### src/rtl/lbus_pkg.sv
// lbus_pkg: shared command codes, FSM encoding, register map and byte-order helper for the local bus
package lbus_pkg;
  localparam logic [7:0] LBUS_CMD_RD = 8'h00;
  localparam logic [7:0] LBUS_CMD_WR = 8'h01;
  localparam logic [15:0] LBUS_ADDR_CTRL = 16'h0002;
  localparam logic [15:0] LBUS_ADDR_MODE = 16'h000c;
  localparam logic [15:0] LBUS_ADDR_KEY = 16'h0100;
  localparam logic [15:0] LBUS_ADDR_DIN = 16'h0140;
  localparam logic [15:0] LBUS_ADDR_DOUT = 16'h0180;
  localparam logic [15:0] LBUS_ADDR_ID = 16'hfffc;
  typedef enum logic [2:0] {IDLE, SEND, GAP, RD_WAIT, RD_HI, RD_GAP, RD_LO, DONE} lbus_state_t;
  function automatic logic [7:0] lbus_byte(input logic wr, input logic [15:0] addr, input logic [15:0] wdata, input logic [2:0] idx);
    return idx == 3'd0 ? (wr ? LBUS_CMD_WR : LBUS_CMD_RD) :
           idx == 3'd1 ? addr[15:8] :
           idx == 3'd2 ? addr[7:0] :
           idx == 3'd3 ? wdata[15:8] : wdata[7:0];
  endfunction
endpackage

### src/rtl/lbus_timeout_cnt.sv
// lbus_timeout_cnt: counts consecutive stall cycles and flags the cycle that reaches TIMEOUT
module lbus_timeout_cnt #(
  parameter int TIMEOUT = 1023,
  parameter int TO_W = 10
) (
  input  logic CLK,
  input  logic RSTn,
  input  logic clr,
  input  logic en,
  output logic expired
);
  logic [TO_W-1:0] cnt;
  assign expired = en && cnt == TO_W'(TIMEOUT - 1);
  always_ff @(posedge CLK or negedge RSTn)
    if (!RSTn) cnt <= '0;
    else cnt <= clr ? '0 : en ? cnt + 1'b1 : cnt;
endmodule

### src/rtl/lbus_master.sv
// lbus_master: byte-serial local bus initiator turning 16-bit register requests into HWE/HRE byte sequences
module lbus_master
  import lbus_pkg::*;
#(
  parameter int BYTE_GAP = 1,
  parameter int TIMEOUT = 1023,
  parameter int TO_W = 10
) (
  input  logic        CLK,
  input  logic        RSTn,
  input  logic        REQ_VALID,
  output logic        REQ_READY,
  input  logic        REQ_WRITE,
  input  logic [15:0] REQ_ADDR,
  input  logic [15:0] REQ_WDATA,
  output logic        RSP_VALID,
  output logic [15:0] RSP_RDATA,
  output logic        RSP_ERR,
  input  logic        DEVRDY,
  input  logic        RRDYn,
  input  logic        WRDYn,
  output logic        HWE,
  output logic        HRE,
  output logic [7:0]  HDOUT,
  input  logic [7:0]  HDIN
);
  lbus_state_t state;
  logic [2:0] idx;
  logic [3:0] gap_cnt;
  logic wr_q;
  logic [15:0] addr_q, wdata_q;
  logic [7:0] rd_hi;
  logic to_en, to_exp, last, adv;
  assign REQ_READY = (state == IDLE) & DEVRDY;
  assign last = idx == (wr_q ? 3'd4 : 3'd2);
  assign adv = ~WRDYn & ((state == SEND && BYTE_GAP == 0) ||
                         (state == GAP && {1'b0, gap_cnt} + 5'd1 >= 5'(BYTE_GAP)));
  // the timeout measures an unbroken stall, so any ready cycle restarts it
  assign to_en = (state == GAP && WRDYn) || ((state == RD_WAIT || (state == RD_LO && !HRE)) && RRDYn);
  lbus_timeout_cnt #(.TIMEOUT(TIMEOUT), .TO_W(TO_W)) u_to (
    .CLK(CLK), .RSTn(RSTn), .clr(~to_en), .en(to_en), .expired(to_exp)
  );
  always_ff @(posedge CLK or negedge RSTn)
    if (!RSTn) begin
      state <= IDLE;
      idx <= '0;
      gap_cnt <= '0;
      wr_q <= 1'b0;
      addr_q <= '0;
      wdata_q <= '0;
      rd_hi <= '0;
      HWE <= 1'b0;
      HRE <= 1'b0;
      HDOUT <= '0;
      RSP_VALID <= 1'b0;
      RSP_ERR <= 1'b0;
      RSP_RDATA <= '0;
    end else begin
      HWE <= 1'b0;
      HRE <= 1'b0;
      RSP_VALID <= 1'b0;
      RSP_ERR <= 1'b0;
      case (state)
        IDLE: if (REQ_VALID && DEVRDY) begin
          wr_q <= REQ_WRITE;
          addr_q <= REQ_ADDR;
          wdata_q <= REQ_WDATA;
          idx <= 3'd0;
          HDOUT <= lbus_byte(REQ_WRITE, REQ_ADDR, REQ_WDATA, 3'd0);
          HWE <= 1'b1;
          state <= SEND;
        end
        SEND, GAP: if (adv && last) begin
          state <= wr_q ? DONE : RD_WAIT;
          RSP_VALID <= wr_q;
        end else if (adv) begin
          idx <= idx + 3'd1;
          HDOUT <= lbus_byte(wr_q, addr_q, wdata_q, idx + 3'd1);
          HWE <= 1'b1;
          state <= SEND;
        end else if (state == SEND) begin
          gap_cnt <= '0;
          state <= GAP;
        end else if (to_exp) begin
          RSP_VALID <= 1'b1;
          RSP_ERR <= 1'b1;
          state <= DONE;
        end else if (gap_cnt != 4'hf) gap_cnt <= gap_cnt + 4'd1;
        RD_WAIT: if (!RRDYn) begin
          HRE <= 1'b1;
          state <= RD_HI;
        end else if (to_exp) begin
          RSP_VALID <= 1'b1;
          RSP_ERR <= 1'b1;
          state <= DONE;
        end
        RD_HI: begin
          rd_hi <= HDIN;
          gap_cnt <= '0;
          state <= RD_GAP;
        end
        RD_GAP: if (gap_cnt == 4'd1) state <= RD_LO;
          else gap_cnt <= gap_cnt + 4'd1;
        RD_LO: if (HRE) begin
          RSP_RDATA <= {rd_hi, HDIN};
          RSP_VALID <= 1'b1;
          state <= DONE;
        end else if (!RRDYn) HRE <= 1'b1;
        else if (to_exp) begin
          RSP_VALID <= 1'b1;
          RSP_ERR <= 1'b1;
          state <= DONE;
        end
        DONE: state <= IDLE;
        default: state <= IDLE;
      endcase
    end
endmodule

### config.mk
export PLATFORM = ihp-sg13g2
export DESIGN_NAME = lbus_master
export DESIGN_NICKNAME = d
export VERILOG_FILES = /design/src/rtl/lbus_pkg.sv /design/src/rtl/lbus_timeout_cnt.sv /design/src/rtl/lbus_master.sv
export SDC_FILE = /design/constraint.sdc
export NUM_CORES = 1
export LEC_CHECK = 0
export BUFFER_PORTS_ARGS = -buffer_cell sg13g2_buf_1
export CORE_MARGIN = 30
export CORE_UTILIZATION = 53
export DETAILED_ROUTE_END_ITERATION = 10
export PLACE_DENSITY_LB_ADDON = 0.25
export SKIP_LAST_GASP = 1
export SYNTH_ARGS = -nofsm -noshare
export SYNTH_HDL_FRONTEND = slang
export SYNTH_HIERARCHICAL = 1
export SYNTH_SLANG_ARGS = --single-unit
### constraint.sdc
create_clock -name CLK -period 2.6 [get_ports CLK]
set_clock_uncertainty 0.1 [all_clocks]
set_input_delay 0.52 -clock CLK [delete_from_list [all_inputs] [get_ports CLK]]
set_output_delay 0.52 -clock CLK [all_outputs]
set_load 0.01 [all_outputs]
### ihp-sg13g2_excerpts/config.mk
# Excerpt of ihp-sg13g2/config.mk
# The design's config.mk overrides what is set with ?=.
export DONT_USE_CELLS += \
sg13g2_lgcp_1 \
sg13g2_sighold \
sg13g2_slgcp_1 \
sg13g2_dfrbp_2
export MIN_ROUTING_LAYER    ?= Metal2
export MAX_ROUTING_LAYER    ?= Metal5
### ihp-sg13g2_excerpts/tech.lef
# Excerpt of ihp-sg13g2/lef/sg13g2_tech.lef
LAYER Metal2
  TYPE ROUTING ;
  DIRECTION VERTICAL ;
  PITCH 0.48 ;
  WIDTH 0.20 ;
END Metal2
LAYER Metal3
  TYPE ROUTING ;
  DIRECTION HORIZONTAL ;
  PITCH 0.42 ;
  WIDTH 0.20 ;
END Metal3
LAYER Metal4
  TYPE ROUTING ;
  DIRECTION VERTICAL ;
  PITCH 0.48 ;
  WIDTH 0.20 ;
END Metal4
LAYER Metal5
  TYPE ROUTING ;
  DIRECTION HORIZONTAL ;
  PITCH 0.42 ;
  WIDTH 0.20 ;
END Metal5
# Excerpt of ihp-sg13g2/lef/sg13g2_stdcell.lef
SITE CoreSite
  CLASS CORE ;
  SIZE 0.48 BY 3.78 ;
END CoreSite
### ihp-sg13g2_excerpts/setRC.tcl
# Excerpt of ihp-sg13g2/setRC.tcl
# kohm/um and pF/um, for estimates until the routed wires are extracted.
set_layer_rc -layer Metal2 -resistance 2.53519E-03 -capacitance 1.69121E-04
set_layer_rc -layer Metal3 -resistance 1.54329E-03 -capacitance 1.82832E-04
set_layer_rc -layer Metal4 -resistance 6.31424E-04 -capacitance 1.66454E-04
set_layer_rc -layer Metal5 -resistance 6.84051E-04 -capacitance 8.57431E-05
set_wire_rc -signal -resistance 2.07259E-03 -capacitance 1.73072E-04
set_wire_rc -clock -resistance 2.48603E-03 -capacitance 1.44812E-04
### ihp-sg13g2_excerpts/cells.lib
/* Parts of the Liberty data used for synthesis and timing (excerpt, values as in the source).
   Cells: for some kinds of gate, the type with the most instances after synthesis (run 1). Some
   cells of the worst setup path after synthesis (run 1) are included. Delay tables are given for
   some arcs of that path, cut to the rows and columns near its slews and loads. Further tables are
   examples, with their first few index points only. Other cells, attributes and tables are omitted.
   */
/* ihp-sg13g2/lib/sg13g2_stdcell_typ_1p20V_25C.lib */
library (sg13g2_stdcell_typ_1p20V_25C) {
  delay_model : table_lookup;
  capacitive_load_unit (1,pf);
  leakage_power_unit : "1pW";
  time_unit : "1ns";
  voltage_unit : "1V";
  nom_temperature : 25;
  nom_voltage : 1.2;
  operating_conditions (sg13g2_stdcell_typ_1p20V_25C) {
    process : 1;
    temperature : 25;
    voltage : 1.2;
  }
  lu_table_template (TIMING_DELAY_7x7ds1) {
    variable_1 : input_net_transition;
    variable_2 : total_output_net_capacitance;
  }
  power_lut_template (passive_POWER_7x1ds1) {
    variable_1 : input_transition_time;
  }
  cell (sg13g2_a21oi_1) {
    area : 9.072;
    pin (Y) {
      direction : "output";
      function : "!((A1*A2)+B1)";
      timing () {
        related_pin : "A2";
        timing_sense : negative_unate;
        timing_type : combinational;
        cell_fall (TIMING_DELAY_7x7ds1) {
          index_1 ("0.0186, 0.0966");
          index_2 ("0.001, 0.0234");
          values ( \
            "0.0437264, 0.138243", \
            "0.0725252, 0.175583" \
          );
        }
      }
    }
    pin (A1) {
      direction : "input";
      capacitance : 0.00301392;
    }
    pin (A2) {
      direction : "input";
      capacitance : 0.00304949;
    }
    pin (B1) {
      direction : "input";
      capacitance : 0.00287829;
    }
  }
  cell (sg13g2_buf_8) {
    area : 23.5872;
    pin (X) {
      direction : "output";
      function : "A";
      timing () {
        related_pin : "A";
        timing_sense : positive_unate;
        timing_type : combinational;
        cell_fall (TIMING_DELAY_7x7ds1) {
          index_1 ("0.0186, 0.0966");
          index_2 ("0.001, 0.1872");
          values ( \
            "0.0630408, 0.128584", \
            "0.100198, 0.166951" \
          );
        }
      }
    }
    pin (A) {
      direction : "input";
      capacitance : 0.00856578;
    }
  }
  cell (sg13g2_dfrbpq_1) {
    area : 48.9888;
    cell_leakage_power : 510.516;
    pin (Q) {
      direction : "output";
      function : "IQ";
    }
    pin (CLK) {
      direction : "input";
      capacitance : 0.00276968;
      internal_power () {
        rise_power (passive_POWER_7x1ds1) {
          index_1 ("0.0186, 0.0966");
          values ( \
            "0.0110468, 0.0106605" \
          );
        }
      }
    }
    pin (D) {
      direction : "input";
      capacitance : 0.00141962;
    }
    pin (RESET_B) {
      direction : "input";
      capacitance : 0.00508666;
    }
    ff (IQ,IQN) {
      clear : "RESET_B'";
      clocked_on : "CLK";
      next_state : "D";
    }
  }
  cell (sg13g2_mux2_1) {
    area : 18.144;
    cell_leakage_power : 246.339;
    pin (X) {
      direction : "output";
      function : "(!S*A0)+(S*A1)";
    }
    pin (A0) {
      direction : "input";
      capacitance : 0.00278055;
    }
    pin (A1) {
      direction : "input";
      capacitance : 0.00288461;
    }
    pin (S) {
      direction : "input";
      capacitance : 0.00505031;
    }
  }
  cell (sg13g2_nand2_1) {
    area : 7.2576;
    cell_leakage_power : 81.2456;
    pin (Y) {
      direction : "output";
      function : "!(A*B)";
    }
    pin (A) {
      direction : "input";
      capacitance : 0.00288593;
    }
    pin (B) {
      direction : "input";
      capacitance : 0.00297812;
    }
  }
  cell (sg13g2_nand4_1) {
    area : 10.8864;
    pin (Y) {
      direction : "output";
      function : "!(A*B*C*D)";
      timing () {
        related_pin : "D";
        timing_sense : negative_unate;
        timing_type : combinational;
        cell_fall (TIMING_DELAY_7x7ds1) {
          index_1 ("0.174, 0.3294");
          index_2 ("0.0234, 0.039, 0.0648");
          values ( \
            "0.313436, 0.436884, 0.639755", \
            "0.354015, 0.480567, 0.684932" \
          );
        }
      }
    }
    pin (A) {
      direction : "input";
      capacitance : 0.00287103;
    }
    pin (B) {
      direction : "input";
      capacitance : 0.00301034;
    }
    pin (C) {
      direction : "input";
      capacitance : 0.00302907;
    }
    pin (D) {
      direction : "input";
      capacitance : 0.00299934;
    }
  }
  cell (sg13g2_nor2_1) {
    area : 7.2576;
    pin (Y) {
      direction : "output";
      function : "!(A+B)";
      timing () {
        related_pin : "B";
        timing_sense : negative_unate;
        timing_type : combinational;
        cell_rise (TIMING_DELAY_7x7ds1) {
          index_1 ("0.0186, 0.0966");
          index_2 ("0.001, 0.0234");
          values ( \
            "0.0354437, 0.167884", \
            "0.0583183, 0.203188" \
          );
        }
      }
    }
    pin (A) {
      direction : "input";
      capacitance : 0.00304068;
    }
    pin (B) {
      direction : "input";
      capacitance : 0.00291906;
    }
  }
  cell (sg13g2_o21ai_1) {
    area : 9.072;
    cell_leakage_power : 126.64;
    pin (Y) {
      direction : "output";
      function : "!((A1+A2)*B1)";
      timing () {
        related_pin : "A2";
        timing_sense : negative_unate;
        timing_type : combinational;
        cell_rise (TIMING_DELAY_7x7ds1) {
          index_1 ("0.0186, 0.0966, 0.174");
          index_2 ("0.001, 0.0234");
          values ( \
            "0.0584838, 0.216364", \
            "0.0878974, 0.251992", \
            "0.108542, 0.286795" \
          );
        }
      }
    }
    pin (A1) {
      direction : "input";
      capacitance : 0.00337155;
    }
    pin (A2) {
      direction : "input";
      capacitance : 0.0033406;
    }
    pin (B1) {
      direction : "input";
      capacitance : 0.00320963;
    }
  }
}
**Word-level counts from Yosys, hierarchy flattened**

Index checks and enable logic that the tools add are counted.

- Register bits after elaboration: 89
- Bits in latches: 0
- RAM bits: 0
- ROM bits: 0
- Output and inout port bits: 29
- Word-level logic and storage cells: 116
- Memories: 0

- Add/subtract/negate cells: 4
- Multipliers: 0
- Div/mod/pow operators: 0
- Magnitude comparators: 1
- Equal/unequal tests: 23
- Shifts and indexed selects: 0
- Multiplexer cells: 51
- Bitwise logic cells: 3
- Reduce and logical (&&, ||, !) cells: 20

Operators with widths:

| operator | number |
|---|---|
| two-way mux 8 bit | 7 |
| two-way mux 3 bit | 14 |
| two-way mux 4 bit | 6 |
| one-hot mux 3 bit (7 select lines) | 1 |
| one-hot mux 8 bit (2 select lines) | 1 |
| two-way mux 1 bit | 15 |
| == test 3 x 2 -> 1 bit (second input constant) | 4 |
| == test 3 bit (second input constant) | 4 |
| one-hot mux 4 bit (3 select lines) | 1 |
| adder 10 x 1 -> 10 bit (second input constant) | 1 |
| == test 10 bit (second input constant) | 1 |
| two-way mux 10 bit | 1 |
| inequality test 2 bit (second input constant) | 5 |
| inequality test 3 bit (second input constant) | 3 |
| logical AND 1 bit | 7 |
| == test 3 x 1 -> 1 bit (second input constant) | 2 |
| zero test 3 bit | 2 |
| one-hot mux 1 bit (3 select lines) | 2 |
| one-hot mux 3 bit (2 select lines) | 1 |
| AND reduction 6 bit | 1 |
| adder 4 x 1 -> 5 bit (second input constant) | 1 |
| greater-or-equal comparator 5 x 1 -> 1 bit (second input constant) | 1 |
| adder 4 x 1 -> 4 bit (second input constant) | 1 |
| == test 4 x 1 -> 1 bit (second input constant) | 1 |
| 15 further kinds | 19 |

**Longest topological paths before layout**

Gate-level depths: netlist (run 1).

- Word-level depth: 11
- Gate-level depth with buffers: 12
- Depth with buffers taken out: 11

**Modules after synthesis**

Netlist (run 1), hierarchy kept.

By module, submodules not included:

| module | instances | cells an instance | area an instance (µm²) |
|---|---|---|---|
| lbus_master | 1 | 312 | 6712.9 |
| lbus_timeout_cnt | 1 | 53 | 930.8 |

**Worst setup path after synthesis (run 1)**

No wires, ideal clock.

- Path type: register to register
- Start: register state[0]
- End: register gap_cnt[2]
- Setup time: 0.129 ns
- Arrival: 2.001 ns
- Path slack: 0.370 ns
- Cell stages (with the launch flop): 13
- Buffers on the path: 1
- Period minus slack after synthesis: 2.230 ns
- Cells stage by stage: dfrbpq_1 buf_8 nand2b_2 o21ai_1 a22oi_1 nor2_1 nand4_1 nor4_1 nor2b_1 nand3_1 a21oi_1 mux2_1 o21ai_1

- Cells in the longest elaborated chain, start to end: 8
- Elaborated cells between the ends (all ways): 27
- Those cells by class: eq/ne (11); mux (4); bitwise (1); reduce/logical (11)

RTL lines:

| element | RTL line | text |
|---|---|---|
| start: declaration | lbus_master.sv:27 | `lbus_state_t state;` |
| start signal: assignment | lbus_master.sv:74 | `state <= wr_q ? DONE : RD_WAIT;` |
| == test 3 bit | lbus_master.sv:39 | `assign to_en = (state == GAP && WRDYn) \|\| ((state == RD_WAIT \|\| (state == RD_LO && !HRE)) && RRDYn);` |
| logical AND 1 bit | lbus_master.sv:39 |  |
| logical OR 1 bit | lbus_master.sv:39 |  |
| logical AND 1 bit | lbus_master.sv:39 |  |
| logical OR 1 bit * | lbus_master.sv:39 |  |
| net to_en | lbus_master.sv:33 | `logic to_en, to_exp, last, adv;` |
| logical AND 1 bit * | lbus_timeout_cnt.sv:13 | `assign expired = en && cnt == TO_W'(TIMEOUT - 1);` |
| net to_exp | lbus_master.sv:33 |  |
| inequality test 3 bit (no line) * | - |  |
| AND reduction 6 bit (no line) * | - |  |
| end signal: assignment | lbus_master.sv:88 | `end else if (gap_cnt != 4'hf) gap_cnt <= gap_cnt + 4'd1;` |
| end signal: assignment | lbus_master.sv:103 | `else gap_cnt <= gap_cnt + 4'd1;` |
| end: declaration | lbus_master.sv:29 | `logic [3:0] gap_cnt;` |

The timed path passes the listed nets; every way through them passes the cells marked *. The select of a mux whose other input is x is not followed.
A chain may end at the register's enable or synchronous reset.

**Worst setup path after layout (run 1)**

- Start: register state[0]
- End: register gap_cnt[0]

Same word-level chain as after synthesis.

**The excerpt's cells in the synthesized netlist (run 1)**

Cells by type:

| library cell | number | total area (µm²) |
|---|---|---|
| dfrbpq_1 | 89 | 4360.0 |
| mux2_1 | 69 | 1251.9 |
| nand2_1 | 25 | 181.4 |
| o21ai_1 | 23 | 208.7 |
| nor2_1 | 22 | 159.7 |
| a21oi_1 | 12 | 108.9 |
| nand4_1 | 4 | 43.5 |
| buf_8 | 2 | 47.2 |
| other types (28) | 119 | 1282.4 |
| total | 365 | 7643.7 |

**Cell delays on the worst setup path before layout (run 1)**

No wires, ideal clock.

- Path type: register to register
- Clock arrival at the launching flip-flop: 0.0000 ns

Arcs:

| library cell | pins | edge in and out | slew at the input (ns) | fanout | load (pF) | arc delay (ns) |
|---|---|---|---|---|---|---|
| dfrbpq_1 | CLK -> Q | rise -> fall | 0.0000 | 4 | 0.0223 | 0.1975 |
| buf_8 | A -> X | fall -> fall | 0.0756 | 10 | 0.0284 | 0.1000 |
| nand2b_2 | A_N -> Y | fall -> fall | 0.0280 | 4 | 0.0170 | 0.1252 |
| o21ai_1 | A2 -> Y | fall -> rise | 0.0730 | 2 | 0.0058 | 0.1135 |
| a22oi_1 | B1 -> Y | rise -> fall | 0.0996 | 1 | 0.0028 | 0.0744 |
| nor2_1 | B -> Y | fall -> rise | 0.0538 | 7 | 0.0231 | 0.1817 |
| nand4_1 | D -> Y | rise -> fall | 0.2055 | 7 | 0.0236 | 0.3236 |
| nor4_1 | B -> Y | fall -> rise | 0.2918 | 6 | 0.0169 | 0.3723 |
| nor2b_1 | A -> Y | rise -> fall | 0.3488 | 4 | 0.0119 | 0.1381 |
| nand3_1 | B -> Y | fall -> rise | 0.1030 | 3 | 0.0088 | 0.0864 |
| a21oi_1 | A2 -> Y | rise -> fall | 0.0705 | 1 | 0.0050 | 0.0808 |
| mux2_1 | S -> X | fall -> fall | 0.0811 | 1 | 0.0032 | 0.1390 |
| o21ai_1 | A2 -> Y | fall -> rise | 0.0360 | 1 | 0.0014 | 0.0680 |

- Arrival: 2.0005 ns
- Required time: 2.3710 ns
- Path slack: 0.3704 ns

==> results.tsv, run 1 <==
stage	metric	value	unit
run_status	status	finished with violations	
run_status	violations	max-fanout violations	
sta	worst_slew_pin_slew	0.4029	ns
floorplanning	fp.dieArea	0.03243	mm²
critical_path	start_kind	register	
sta	maxSlewHeadroom	83.93	%
pwr	leakagePower	381.5	nW
global_routing	gr-total-overflow	0	
critical_path	end_kind	register	
synth	synth.most_common_cell	dfrbpq_1	
layout	fin_nets	525	
clock_tree	postCtsSetupRepairBufs	0	
critical_path	crit_arrival	2.19	ns
route	wire_per_inst	28.16	µm
min_path	min_path_cells	2	
global_routing	grt.metal2_usage	13.72	%
global_routing	grt_pass1_vias	3237	
clock_tree	cts-root-buf	buf_4	
layout	n_fill_cell	698	
place	hpwlAfterDp	10.81	mm
sta	final.setup.tns	0	ns
route	first_pass_iters	4	
layout	insertedDiodeCount	0	
critical_path	reg2reg_from	state[0]	
sta	setup_viol	0	
global_routing	grt_pass1_wl	21.26	mm
synth	synth.area.top_cells	dfrbpq_1 57%, mux2_1 16%, o21ai_1 2.7%	
clock_tree	cts_tree	done	
synth	ys_types	36	
sta	fin_crit_sh	79.76	%
place	place_congestion	0.5412	
layout	layoutNonFillerInstCount	483	
floorplanning	die_y	180.1	µm
run	cap_violations	0	
synth	synth_comb_area_leader	multiplexers	
place	portBuffers	75	
clock_tree	clock-sinks	89	
clock_tree	hold_buffers	0	
layout	multi_input_comb_area	0.003017	mm²
synth	synthCells	365	
route	num_vias	2973	
synth	yosys_register_bits	89	
route	wl	13.60	mm
global_routing	antenna_found_initial	0	
sta	setup_slack	0.5262	ns
clock_tree	cts.clk_slew.worst_paths	0.03	ns
floorplanning	fp.coreArea	0.01401	mm²
critical_path	required	2.72	ns
floorplanning	taps	0	
clock_tree	cts_resized	0	
route	drc_errors	0	
synth	synth_top_area_cell	dfrbpq_1	
sta	drv_fanout	1	
synth	synth_area_per_cell	20.94	µm²
critical_path	r2r-end	gap_cnt[0]	
route	viasPerCell	6.155	
sta	grt_setup_unrepaired	no	
synth	synth_compound_area_share	8.777	%
global_routing	metal4_usage	0	%
route	ant_nets	0	
synth	synth_xor_area_share	0.7596	%
clock_tree	cts_buffers	17	
floorplanning	rows	31	
pwr	vdd_drop_max	0.005098	V
min_path	whs_endpoint	HDOUT[2]	
pwr	p_per_area	552.3	mW/mm²
floorplanning	pin_count	76	
critical_path	r2r_slack	0.53	ns
synth	yosysWarnings	4	
sta	fin_crit	2.074	ns
synth	ys_top_cells_by_count	89 x dfrbpq_1, 69 x mux2_1, 25 x nand2_1, 23 x o21ai_1, 22 x nor2_1	
synth	synthMuxAreaShare	16.64	%
synth	seq_area_frac_synth	57.04	%
clock_tree	clkLatencyLatePin	0.33	ns
critical_path	path_max_fanout	7	
layout	synthToLayoutAreaGrowth	13.48	%
place	placedCellCount	459	
synth	yosysTopAreaCellShare	57.04	%
synth	synth_simple_gate_area_share	13.29	%
sta	fmaxAchievable	482.2	MHz
clock_tree	cts.htree.levels	4	
pwr	finalPower	4.791	mW
sta	drv_slew	0	
global_routing	grt_start_max_net_pins	17	
floorplanning	die_w	180.1	µm
place	post_dp_cell_area	0.008245	mm²
synth	synth_ff_type	dfrbpq_1	
min_path	min_path_type	reg -> reg	
critical_path	r2r_cells	11	
synth	syn_area	0.007644	mm²
layout	layout-drive-gt1-share	5.797	%
critical_path	critical_path_class	reg -> reg	
min_path	hold_start	HDOUT[2]	
global_routing	gr-usage-all-layers	5.685	%
synth	syn_nets	412	
floorplanning	initial_core_util	54.58	%
global_routing	grt.busiest_layer	Metal2	
clock_tree	max-clock-path-buffers	2	
route	drt-initial-drc-count	100	
sta	hold_violations	0	
place	dpl_worst_slack	0.4061	ns
layout	seq_area	0.004360	mm²
global_routing	grtUsagemetal3	9.467	%
layout	design_area	0.008675	mm²
## cells in the final DEF, fill, tap and decap left out, drive strengths merged
| cell type | Yosys | layout |
|---|---|---|
| buf | 17 | 128 |
| dfrbpq | 89 | 89 |
| mux2 | 70 | 70 |
| nand2 | 25 | 25 |
| nor2 | 24 | 24 |
| o21ai | 23 | 23 |
| inv | 10 | 17 |
| nor2b | 16 | 16 |
| a21oi | 13 | 13 |
| a22oi | 11 | 11 |
| nand2b | 10 | 10 |
| a221oi | 9 | 9 |
| nor3 | 9 | 9 |
| a21o | 7 | 7 |
| nor4 | 6 | 6 |
| and2 | 5 | 5 |
| nand4 | 4 | 4 |
| nand3 | 4 | 4 |
| nand3b | 3 | 3 |
| or2 | 2 | 2 |
| xnor2 | 2 | 2 |
| xor2 | 2 | 2 |
| or3 | 2 | 2 |
| and3 | 1 | 1 |
| and4 | 1 | 1 |
## worst max-delay path, cell delays in order, from the launching register on
cell and delay, ns:
dfrbpq_1 0.23, nand2b_2 0.16, o21ai_1 0.15, a22oi_1 0.09, nor2_1 0.22, nand4_1 0.19, nor4_1 0.22, nor2b_1 0.15
nand3_1 0.11, nand2_1 0.10, o21ai_1 0.12, a21o_1 0.12
## layer usage
metal	part of all wire, %	wire length (µm)
Metal5	0	0
Metal4	0.93	126
Metal3	46	6294
Metal2	53	7183
## sequential cells by signal, indices dropped and copies added, names as in the netlist
register / count
RSP_VALID: 1
u_to/cnt: 10
HDOUT: 8
wr_q: 1
rd_hi: 8
HRE: 1
RSP_ERR: 1
HWE: 1
state: 3
gap_cnt: 4
addr_q: 16
idx: 3
wdata_q: 16
RSP_RDATA: 16
## kinds of logic (layout without fill, tap and decap cells)
logic type,count (synthesis),count (layout)
xor gates and xnor gates,4,4
muxes,70,70
and+or+nand+nor,112,112
AOI/OAI and AO/OA,63,63
buffers and inverters,27,145
DFF,89,89
## power breakdown
part | switching, mW | internal (mW)
combinational | 0.564 | 0.597
clock | 0.336 | 0.472
sequential | 0.216 | 2.61
total | 1.12 | 3.67
## layout make-up
type | instances | area share [%]
Clock buffer | 17 | 4.518
Clock inverter | 7 | 0.4392
Inverter | 10 | 0.6902
Multi-Input combinational cell | 249 | 34.78
Sequential cell | 89 | 50.26
Timing Repair Buffer | 111 | 9.308
## stage by stage
stage / hold slack [ns] / utilization, %
finish: 0.1826 / 61.94
global route: 0.2038 / 61.94
CTS: 0.1879 / 61.94
detailed placement: 0.1781 / 58.87
global placement: 0.1713 / 58.87
floorplan: 0.1783 / -
## worst max-delay path by stage
| stage | slack, ns | startpoint | endpoint |
|---|---|---|---|
| 2_1_floorplan | 0.37 | state[0] | gap_cnt[2] |
| 3_3_place_gp | 0.49 | WRDYn | gap_cnt[2] |
| 3_5_place_dp | 0.41 | WRDYn | gap_cnt[0] |
| 4_1_cts | 0.54 | state[0] | gap_cnt[0] |
| 5_1_grt | 0.34 | state[0] | gap_cnt[0] |
| 6_report | 0.53 | state[0] | gap_cnt[0] |
Power figures use the tool's default switching activity.
==> run 2, diff against run 1 <==
--- a/config.mk
+++ b/config.mk
@@ -5,9 +5,10 @@
 export SDC_FILE = /design/constraint.sdc
 export NUM_CORES = 1
 export LEC_CHECK = 0
+export ABC_AREA = 1
 export BUFFER_PORTS_ARGS = -buffer_cell sg13g2_buf_1
 export CORE_MARGIN = 30
-export CORE_UTILIZATION = 53
+export CORE_UTILIZATION = 51
 export DETAILED_ROUTE_END_ITERATION = 10
 export PLACE_DENSITY_LB_ADDON = 0.25
 export SKIP_LAST_GASP = 1
==> constraint.sdc (replaced) <==
create_clock -name CLK -period 1.85 [get_ports CLK]
set_clock_uncertainty 0.1 [all_clocks]
set_input_delay 0.37 -clock CLK [delete_from_list [all_inputs] [get_ports CLK]]
set_output_delay 0.37 -clock CLK [all_outputs]
set_load 0.01 [all_outputs]
==> results.tsv, run 2 <==
stage	metric	value	unit	change
pwr	leakagePower	417.8	nW	was 381.5 nW
synth	syn_area	0.007586	mm²	was 0.007644 mm²
synth	syn_nets	511		was 412
floorplanning	fp.dieArea	0.03311	mm²	was 0.03243 mm²
layout	insertedDiodeCount	0		unchanged
sta	drv_fanout	1		unchanged
layout	layout_commonest_cell	buf_1		unchanged
clock_tree	max-clock-path-buffers	2		unchanged
global_routing	grtUsagemetal3	9.049	%	was 9.467%
global_routing	antenna_found_initial	0		unchanged
synth	ys_top_cells_by_count	89 x dfrbpq_1, 76 x nand2_1, 62 x inv_1, 43 x nor2_1, 42 x a21oi_1		was 89 x dfrbpq_1, 69 x mux2_1, 25 x nand2_1, 23 x o21ai_1, 22 x nor2_1
global_routing	grt_start_max_net_pins	17		unchanged
critical_path	r2r_cells	13		was 11
clock_tree	cts-root-buf	buf_4		unchanged
floorplanning	rows	32		was 31
sta	worst_slew_pin_slew	0.5102	ns	was 0.4029 ns
critical_path	worstPathCellList	inv_4 -> nor2_2 -> nand2_2 -> o21ai_1 -> nand2_1 -> nand2_2 -> nand3_1 -> nor4_2 -> buf_1 -> o21ai_1 -> a21oi_1 -> nor2_1 -> o21ai_1		was nand2b_2 -> o21ai_1 -> a22oi_1 -> nor2_1 -> nand4_1 -> nor4_1 -> nor2b_1 -> nand3_1 -> nand2_1 -> o21ai_1 -> a21o_1
sta	fin_crit_sh	89.40	%	was 79.76%
clock_tree	cts.clk_slew.worst_paths	0.03	ns	about the same
floorplanning	fp.coreArea	0.01469	mm²	was 0.01401 mm²
route	num_vias	3347		was 2,973
critical_path	required	1.96	ns	was 2.72 ns
critical_path	critical_path_buf_inv_count	2		was 0
critical_path	start_kind	register		unchanged
route	drc_errors	0		unchanged
route	wl	13.90	mm	was 13.60 mm
synth	ys_types	30		was 36
layout	fin_nets	631		was 525
floorplanning	die_w	182.0	µm	was 180.1 µm
layout	layoutNonFillerInstCount	589		was 483
route	wire_per_inst	23.59	µm	was 28.16 µm
layout	n_fill_cell	779		was 698
critical_path	path_max_fanout	6		was 7
critical_path	cpLargestDelayFamily	simple AND/OR/NAND/NOR gates		unchanged
place	portBuffers	75		unchanged
synth	synthCells	464		was 365
clock_tree	cts.htree.levels	4		unchanged
sta	maxSlewHeadroom	79.65	%	was 83.93%
pwr	p_per_area	770.7	mW/mm²	was 552.3 mW/mm²
clock_tree	postCtsSetupRepairBufs	0		unchanged
critical_path	crit_top_cell	o21ai_1		unchanged
route	drt-initial-drc-count	154		was 100
min_path	min_path_type	in -> reg		was reg -> reg
layout	multi_input_comb_area	0.002760	mm²	was 0.003017 mm²
place	placedCellCount	565		was 459
min_path	hold_start	REQ_WDATA[11]		was HDOUT[2]
global_routing	grt.metal2_usage	14.48	%	was 13.72%
clock_tree	cts_buffers	17		unchanged
route	first_pass_iters	4		unchanged
clock_tree	cts_tree	done		unchanged
pwr	vdd_drop_max	0.01379	V	was 0.005098 V
sta	setup_viol	0		unchanged
run_status	status	finished with violations		unchanged
run_status	violations	max-fanout violations		unchanged
global_routing	gr-total-overflow	0		unchanged
route	viasPerCell	5.683		was 6.155
layout	layout-drive-gt1-share	6.961	%	was 5.797%
run	cap_violations	0		unchanged
floorplanning	die_y	182.0	µm	was 180.1 µm
global_routing	grt.busiest_layer	Metal2		unchanged
synth	synth_top_area_cell	dfrbpq_1		unchanged
place	place_congestion	0.5441		was 0.5412
sta	drv_slew	0		unchanged
critical_path	reg2reg_from	state[1]		was state[0]
layout	synthToLayoutAreaGrowth	15.19	%	was 13.48%
route	metal4WireLength	186	µm	was 126 µm
synth	synth.area.top_cells	dfrbpq_1 57%, nand2_1 7.3%, a21oi_1 5.0%		was dfrbpq_1 57%, mux2_1 16%, o21ai_1 2.7%
place	hpwlAfterDp	11.24	mm	was 10.81 mm
layout	reg_top3	RSP_RDATA x16, addr_q x16, wdata_q x16		unchanged
synth	yosysWarnings	4		unchanged
critical_path	r2r_slack	0.20	ns	was 0.53 ns
synth	synth_ff_type	dfrbpq_1		unchanged
layout	seq_area	0.004360	mm²	unchanged
sta	fin_crit	1.654	ns	was 2.074 ns
critical_path	critical_path_class	reg -> reg		unchanged
route	wl_metal3	6.246	mm	was 6.294 mm
critical_path	end_kind	register		unchanged
min_path	min_path_cells	3		was 2
critical_path	r2r-end	state[0]		was gap_cnt[0]
critical_path	cpPeakStageDelay	0.22	ns	was 0.23 ns
sta	fmaxAchievable	604.6	MHz	was 482.2 MHz
sta	final.setup.tns	0	ns	unchanged
sta	grt_setup_unrepaired	no		unchanged
global_routing	grt_pass1_vias	3468		was 3,237
global_routing	metal4_usage	0	%	unchanged
synth	synth.most_common_cell	dfrbpq_1		unchanged
clock_tree	hold_buffers	0		unchanged
global_routing	gr-usage-all-layers	5.733	%	was 5.685%
floorplanning	pin_count	76		unchanged
route	wirelength_metal2	7.464	mm	was 7.183 mm
min_path	whs_endpoint	wdata_q[11]		was HDOUT[2]
layout	mostFrequentLayoutCells	111 x buf_1, 89 x dfrbpq_1, 74 x nand2_1		was 110 x buf_1, 89 x dfrbpq_1, 69 x mux2_1
floorplanning	initial_core_util	51.64	%	was 54.58%
clock_tree	clkLatencyLatePin	0.33	ns	about the same
synth	synth_area_per_cell	16.35	µm²	was 20.94 µm²
critical_path	crit_arrival	1.76	ns	was 2.19 ns
clock_tree	clock-sinks	89		unchanged
critical_path	crit_path_top_delay_cell	dfrbpq_1		unchanged
floorplanning	taps	0		unchanged
synth	seq_area_frac_synth	57.47	%	was 57.04%
route	ant_nets	0		unchanged
synth	yosys_register_bits	89		unchanged
sta	hold_violations	0		unchanged
global_routing	grt_pass1_wl	21.92	mm	was 21.26 mm
synth	yosysTopAreaCellShare	57.47	%	was 57.04%
==> run 2: area by class of cell <==
cell class / count / share of cell area, %
Multi-Input combinational cell: 298 / 31.58
Sequential cell: 89 / 49.90
Clock inverter: 7 / 0.4360
Clock buffer: 17 / 4.485
Inverter: 66 / 4.277
Timing Repair Buffer: 112 / 9.323
==> run 2: cell families after synthesis <==
| kind of cell | count (synthesis) | synth area share [%] |
|---|---|---|
| and+or+nand+nor | 193 | 21.17 |
| DFF | 89 | 57.47 |
| AOI/OAI and AO/OA | 86 | 10.38 |
| buffers and inverters | 77 | 6.482 |
| muxes | 18 | 4.305 |
| xor gates and xnor gates | 1 | 0.1913 |
==> run 2: per-layer routing <==
layer,vias to the layer above,part of all wire [%]
Metal1,1823,-
Metal2,1479,54
Metal3,45,45
Metal4,0,1.3
Metal5,-,0
==> run 2: worst max-delay path by stage <==
stage,startpoint,cells past startpoint,to
floorplan,state[1],13,gap_cnt[0]
global placement,state[0],13,gap_cnt[3]
detailed placement,state[1],13,gap_cnt[2]
CTS,state[1],13,gap_cnt[2]
global route,state[0],13,gap_cnt[2]
finish,state[1],13,state[0]
==> run 2: what timing repair did <==
action / 4_1_cts / 5_1_grt
endpoints found under the setup margin: 0 / 7
hold endpoints to repair: 0 / 0
resized for setup: 0 / 4
==> run 2: stage by stage <==
stage	worst slack [ns]	power, mW	hold slack, ns	instance area [µm²]	utilization [%]
floorplan	0.2062	5.059	0.1676	7586	-
finish	0.1961	6.735	0.1110	8738	59.49
detailed placement	0.08953	5.633	0.1808	8283	56.39
global route	0.01144	7.139	0.08925	8738	59.49
global placement	0.2024	5.565	0.1759	8283	56.39
CTS	0.06605	6.790	0.09652	8713	59.31
==> run 2: worst register-to-register path: cells and delay by family (launching register included) <==
family | cells | stage delay [ns]
DFF | 1 | 0.22
and+or+nand+nor | 7 | 0.65
AOI/OAI and AO/OA | 4 | 0.37
buffers and inverters | 2 | 0.19
==> run 2: power by group <==
part | internal [mW] | switching (mW) | total (mW)
sequential | 3.65 | 0.265 | 3.92
clock | 0.663 | 0.481 | 1.14
combinational | 0.663 | 1.01 | 1.67
==> run 3, diff against run 2 <==
--- a/config.mk
+++ b/config.mk
@@ -7,8 +7,10 @@
 export LEC_CHECK = 0
 export ABC_AREA = 1
 export BUFFER_PORTS_ARGS = -buffer_cell sg13g2_buf_1
+export CELL_PAD_IN_SITES_DETAIL_PLACEMENT = 0
+export CELL_PAD_IN_SITES_GLOBAL_PLACEMENT = 1
 export CORE_MARGIN = 30
-export CORE_UTILIZATION = 51
+export CORE_UTILIZATION = 40
 export DETAILED_ROUTE_END_ITERATION = 10
 export PLACE_DENSITY_LB_ADDON = 0.25
 export SKIP_LAST_GASP = 1
==> results.tsv, run 3 (same netlist as run 2, synthesis figures left out) <==
stage	metric	value	unit	change
run	cap_violations	0		unchanged
critical_path	critical_path_buf_inv_count	3		was 2
sta	fin_crit	1.661	ns	was 1.654 ns
route	drt-initial-drc-count	162		was 154
route	num_vias	3357		was 3,347
place	hpwlAfterDp	12.08	mm	was 11.24 mm
run_status	violations	max-fanout violations		unchanged
pwr	leakagePower	655.2	nW	was 417.8 nW
floorplanning	rows	36		was 32
clock_tree	clock-sinks	89		unchanged
route	wl	14.79	mm	was 13.90 mm
clock_tree	postCtsSetupRepairBufs	0		unchanged
layout	final_util	46.94	%	was 59.49%
global_routing	grt_start_max_net_pins	17		unchanged
critical_path	critical_path_class	reg -> reg		unchanged
place	place_congestion	0.5093		was 0.5441
global_routing	grt_pass1_vias	3585		was 3,468
pwr	p_switching	1.793	mW	was 1.757 mW
layout	layout_commonest_cell	buf_1		unchanged
clock_tree	max-clock-path-buffers	2		unchanged
min_path	min_path_type	in -> reg		unchanged
route	viasPerCell	5.680		was 5.683
route	wire_per_inst	25.02	µm	was 23.59 µm
layout	design_area	0.008769	mm²	was 0.008738 mm²
critical_path	path_max_fanout	8		was 6
layout	mostFrequentLayoutCells	108 x buf_1, 89 x dfrbpq_1, 76 x nand2_1		was 111 x buf_1, 89 x dfrbpq_1, 74 x nand2_1
sta	drv_slew	0		unchanged
layout	fin_nets	633		was 631
sta	hold_violations	0		unchanged
place	post_dp_cell_area	0.008321	mm²	was 0.008283 mm²
floorplanning	pin_count	76		unchanged
layout	reg_top3	RSP_RDATA x16, addr_q x16, wdata_q x16		unchanged
global_routing	grt_pass1_wl	23.08	mm	was 21.92 mm
floorplanning	fp.coreArea	0.01868	mm²	was 0.01469 mm²
critical_path	cpLargestDelayFamily	simple AND/OR/NAND/NOR gates		unchanged
floorplanning	die_w	197.7	µm	was 182.0 µm
sta	fin_crit_sh	89.78	%	was 89.40%
sta	worst_slew_pin_slew	0.5087	ns	was 0.5102 ns
layout	layoutNonFillerInstCount	591		was 589
layout	n_fill_cell	1149		was 779
pwr	clockPowerShare	16.9	%	was 17.0%
sta	whs	0.1056	ns	was 0.1110 ns
sta	maxSlewHeadroom	79.71	%	was 79.65%
global_routing	antenna_found_initial	0		unchanged
clock_tree	cts-root-buf	buf_4		unchanged
pwr	power.internal	4.983	mW	was 4.977 mW
sta	drv_fanout	1		unchanged
clock_tree	cts_buffers	17		unchanged
layout	synthToLayoutAreaGrowth	15.59	%	was 15.19%
clock_tree	clkLatencyLatePin	0.34	ns	was 0.33 ns
pwr	vdd_drop_max	0.01537	V	was 0.01379 V
floorplanning	initial_core_util	40.61	%	was 51.64%
floorplanning	fp.dieArea	0.03909	mm²	was 0.03311 mm²
clock_tree	cts.htree.levels	4		unchanged
global_routing	gr-usage-all-layers	5.223	%	was 5.733%
clock_tree	cts_tree	done		unchanged
critical_path	crit_arrival	1.77	ns	was 1.76 ns
global_routing	gr-total-overflow	0		unchanged
pwr	switching_share	26.46	%	was 26.09%
sta	fmaxAchievable	602.1	MHz	was 604.6 MHz
sta	grt_setup_unrepaired	no		unchanged
critical_path	cpPeakStageDelay	0.25	ns	was 0.22 ns
route	first_pass_iters	4		unchanged
clock_tree	cts.clk_slew.worst_paths	0.04	ns	was 0.03 ns
pwr	p_per_area	772.8	mW/mm²	was 770.7 mW/mm²
place	placedCellCount	567		was 565
route	ant_nets	0		unchanged
critical_path	end_kind	register		unchanged
sta	setup_viol	0		unchanged
place	portBuffers	75		unchanged
critical_path	worstPathCellList	inv_1 -> nor3_2 -> inv_1 -> o21ai_1 -> nand2_1 -> nand2_1 -> nand3_1 -> nor4_2 -> inv_1 -> a21oi_1 -> nand2b_2 -> nand2_1 -> o21ai_1		was inv_4 -> nor2_2 -> nand2_2 -> o21ai_1 -> nand2_1 -> nand2_2 -> nand3_1 -> nor4_2 -> buf_1 -> o21ai_1 -> a21oi_1 -> nor2_1 -> o21ai_1
sta	final.setup.tns	0	ns	unchanged
critical_path	start_kind	register		unchanged
layout	insertedDiodeCount	0		unchanged
floorplanning	taps	0		unchanged
critical_path	required	1.96	ns	about the same
floorplanning	die_y	197.7	µm	was 182.0 µm
pwr	p_comb_share	25.2	%	was 24.9%
critical_path	crit_path_top_delay_cell	dfrbpq_1		unchanged
run_status	status	finished with violations		unchanged
pwr	sequentialPowerShare	57.8	%	was 58.1%
layout	layout-drive-gt1-share	7.445	%	was 6.961%
route	drc_errors	0		unchanged
## run 3: changes by cell type in the layout (fill, tap and decap cells not counted), sizes merged
cell | before | now
buf | 129 | 131
## run 3: worst register-to-register path: stages, from the launching register on
cell and delay, ns:
dfrbpq_1 0.25, inv_1 0.06, nor3_2 0.13, inv_1 0.07
o21ai_1 0.06, nand2_1 0.07, nand2_1 0.09, nand3_1 0.12
nor4_2 0.15, inv_1 0.10, a21oi_1 0.09, nand2b_2 0.14
nand2_1 0.06, o21ai_1 0.04
## run 3: power groups by stage
stage	clock network [mW]	logic, mW	registers (mW)
final	1.15	1.71	3.92
after global routing	1.24	1.96	3.98
after CTS	1.17	1.74	3.93
after detailed placement	0	1.73	3.95
after global placement	0	1.70	3.94
after floorplan	0	1.12	3.94
## run 3: layer usage
layer | global-route usage (%) | vias to the layer above | routed length [µm]
Metal3 | 8.739 | 31 | 6865
Metal4 | 0 | 0 | 202
Metal2 | 12.55 | 1501 | 7718
Metal1 | - | 1825 | -
Metal5 | 0 | - | 0
## run 3: worst paths after layout
kind	start	to	slack, ns	cells after the start
setup / recovery	state[0]	gap_cnt[0]	0.19	13
hold / removal	REQ_ADDR[10]	addr_q[10]	0.11	3
setup reg to reg	state[0]	gap_cnt[0]	0.19	13
hold reg to reg	rd_hi[6]	rd_hi[6]	0.19	2
max in group asynchronous	RSTn	HDOUT[3]	0.94	3
min in group asynchronous	RSTn	wdata_q[7]	0.24	1
## run 3: final cells by class
class / instances / area [µm²] / share of cell area, %
clock buffers: 17 / 391.9 / 4.469
clock inverters: 7 / 38.10 / 0.4345
inverters: 66 / 373.8 / 4.262
multi-input cells: 298 / 2752 / 31.39
flip-flops and latches: 89 / 4360 / 49.72
repair buffers: 114 / 852.8 / 9.725
## run 3: timing repair
| item | 4_1_cts | 5_1_grt |
|---|---|---|
| resized for setup | 0 | 2 |
| endpoints found under the setup margin | 0 | 5 |
| hold buffers | 0 | 0 |
## run 3: per-stage QoR
stage,power (mW),setup WS [ns]
2_1_floorplan,5.059,0.2062
3_3_place_gp,5.641,0.1820
3_5_place_dp,5.682,0.08753
4_1_cts,6.840,0.07848
5_1_grt,7.174,0.02338
6_report,6.777,0.1890
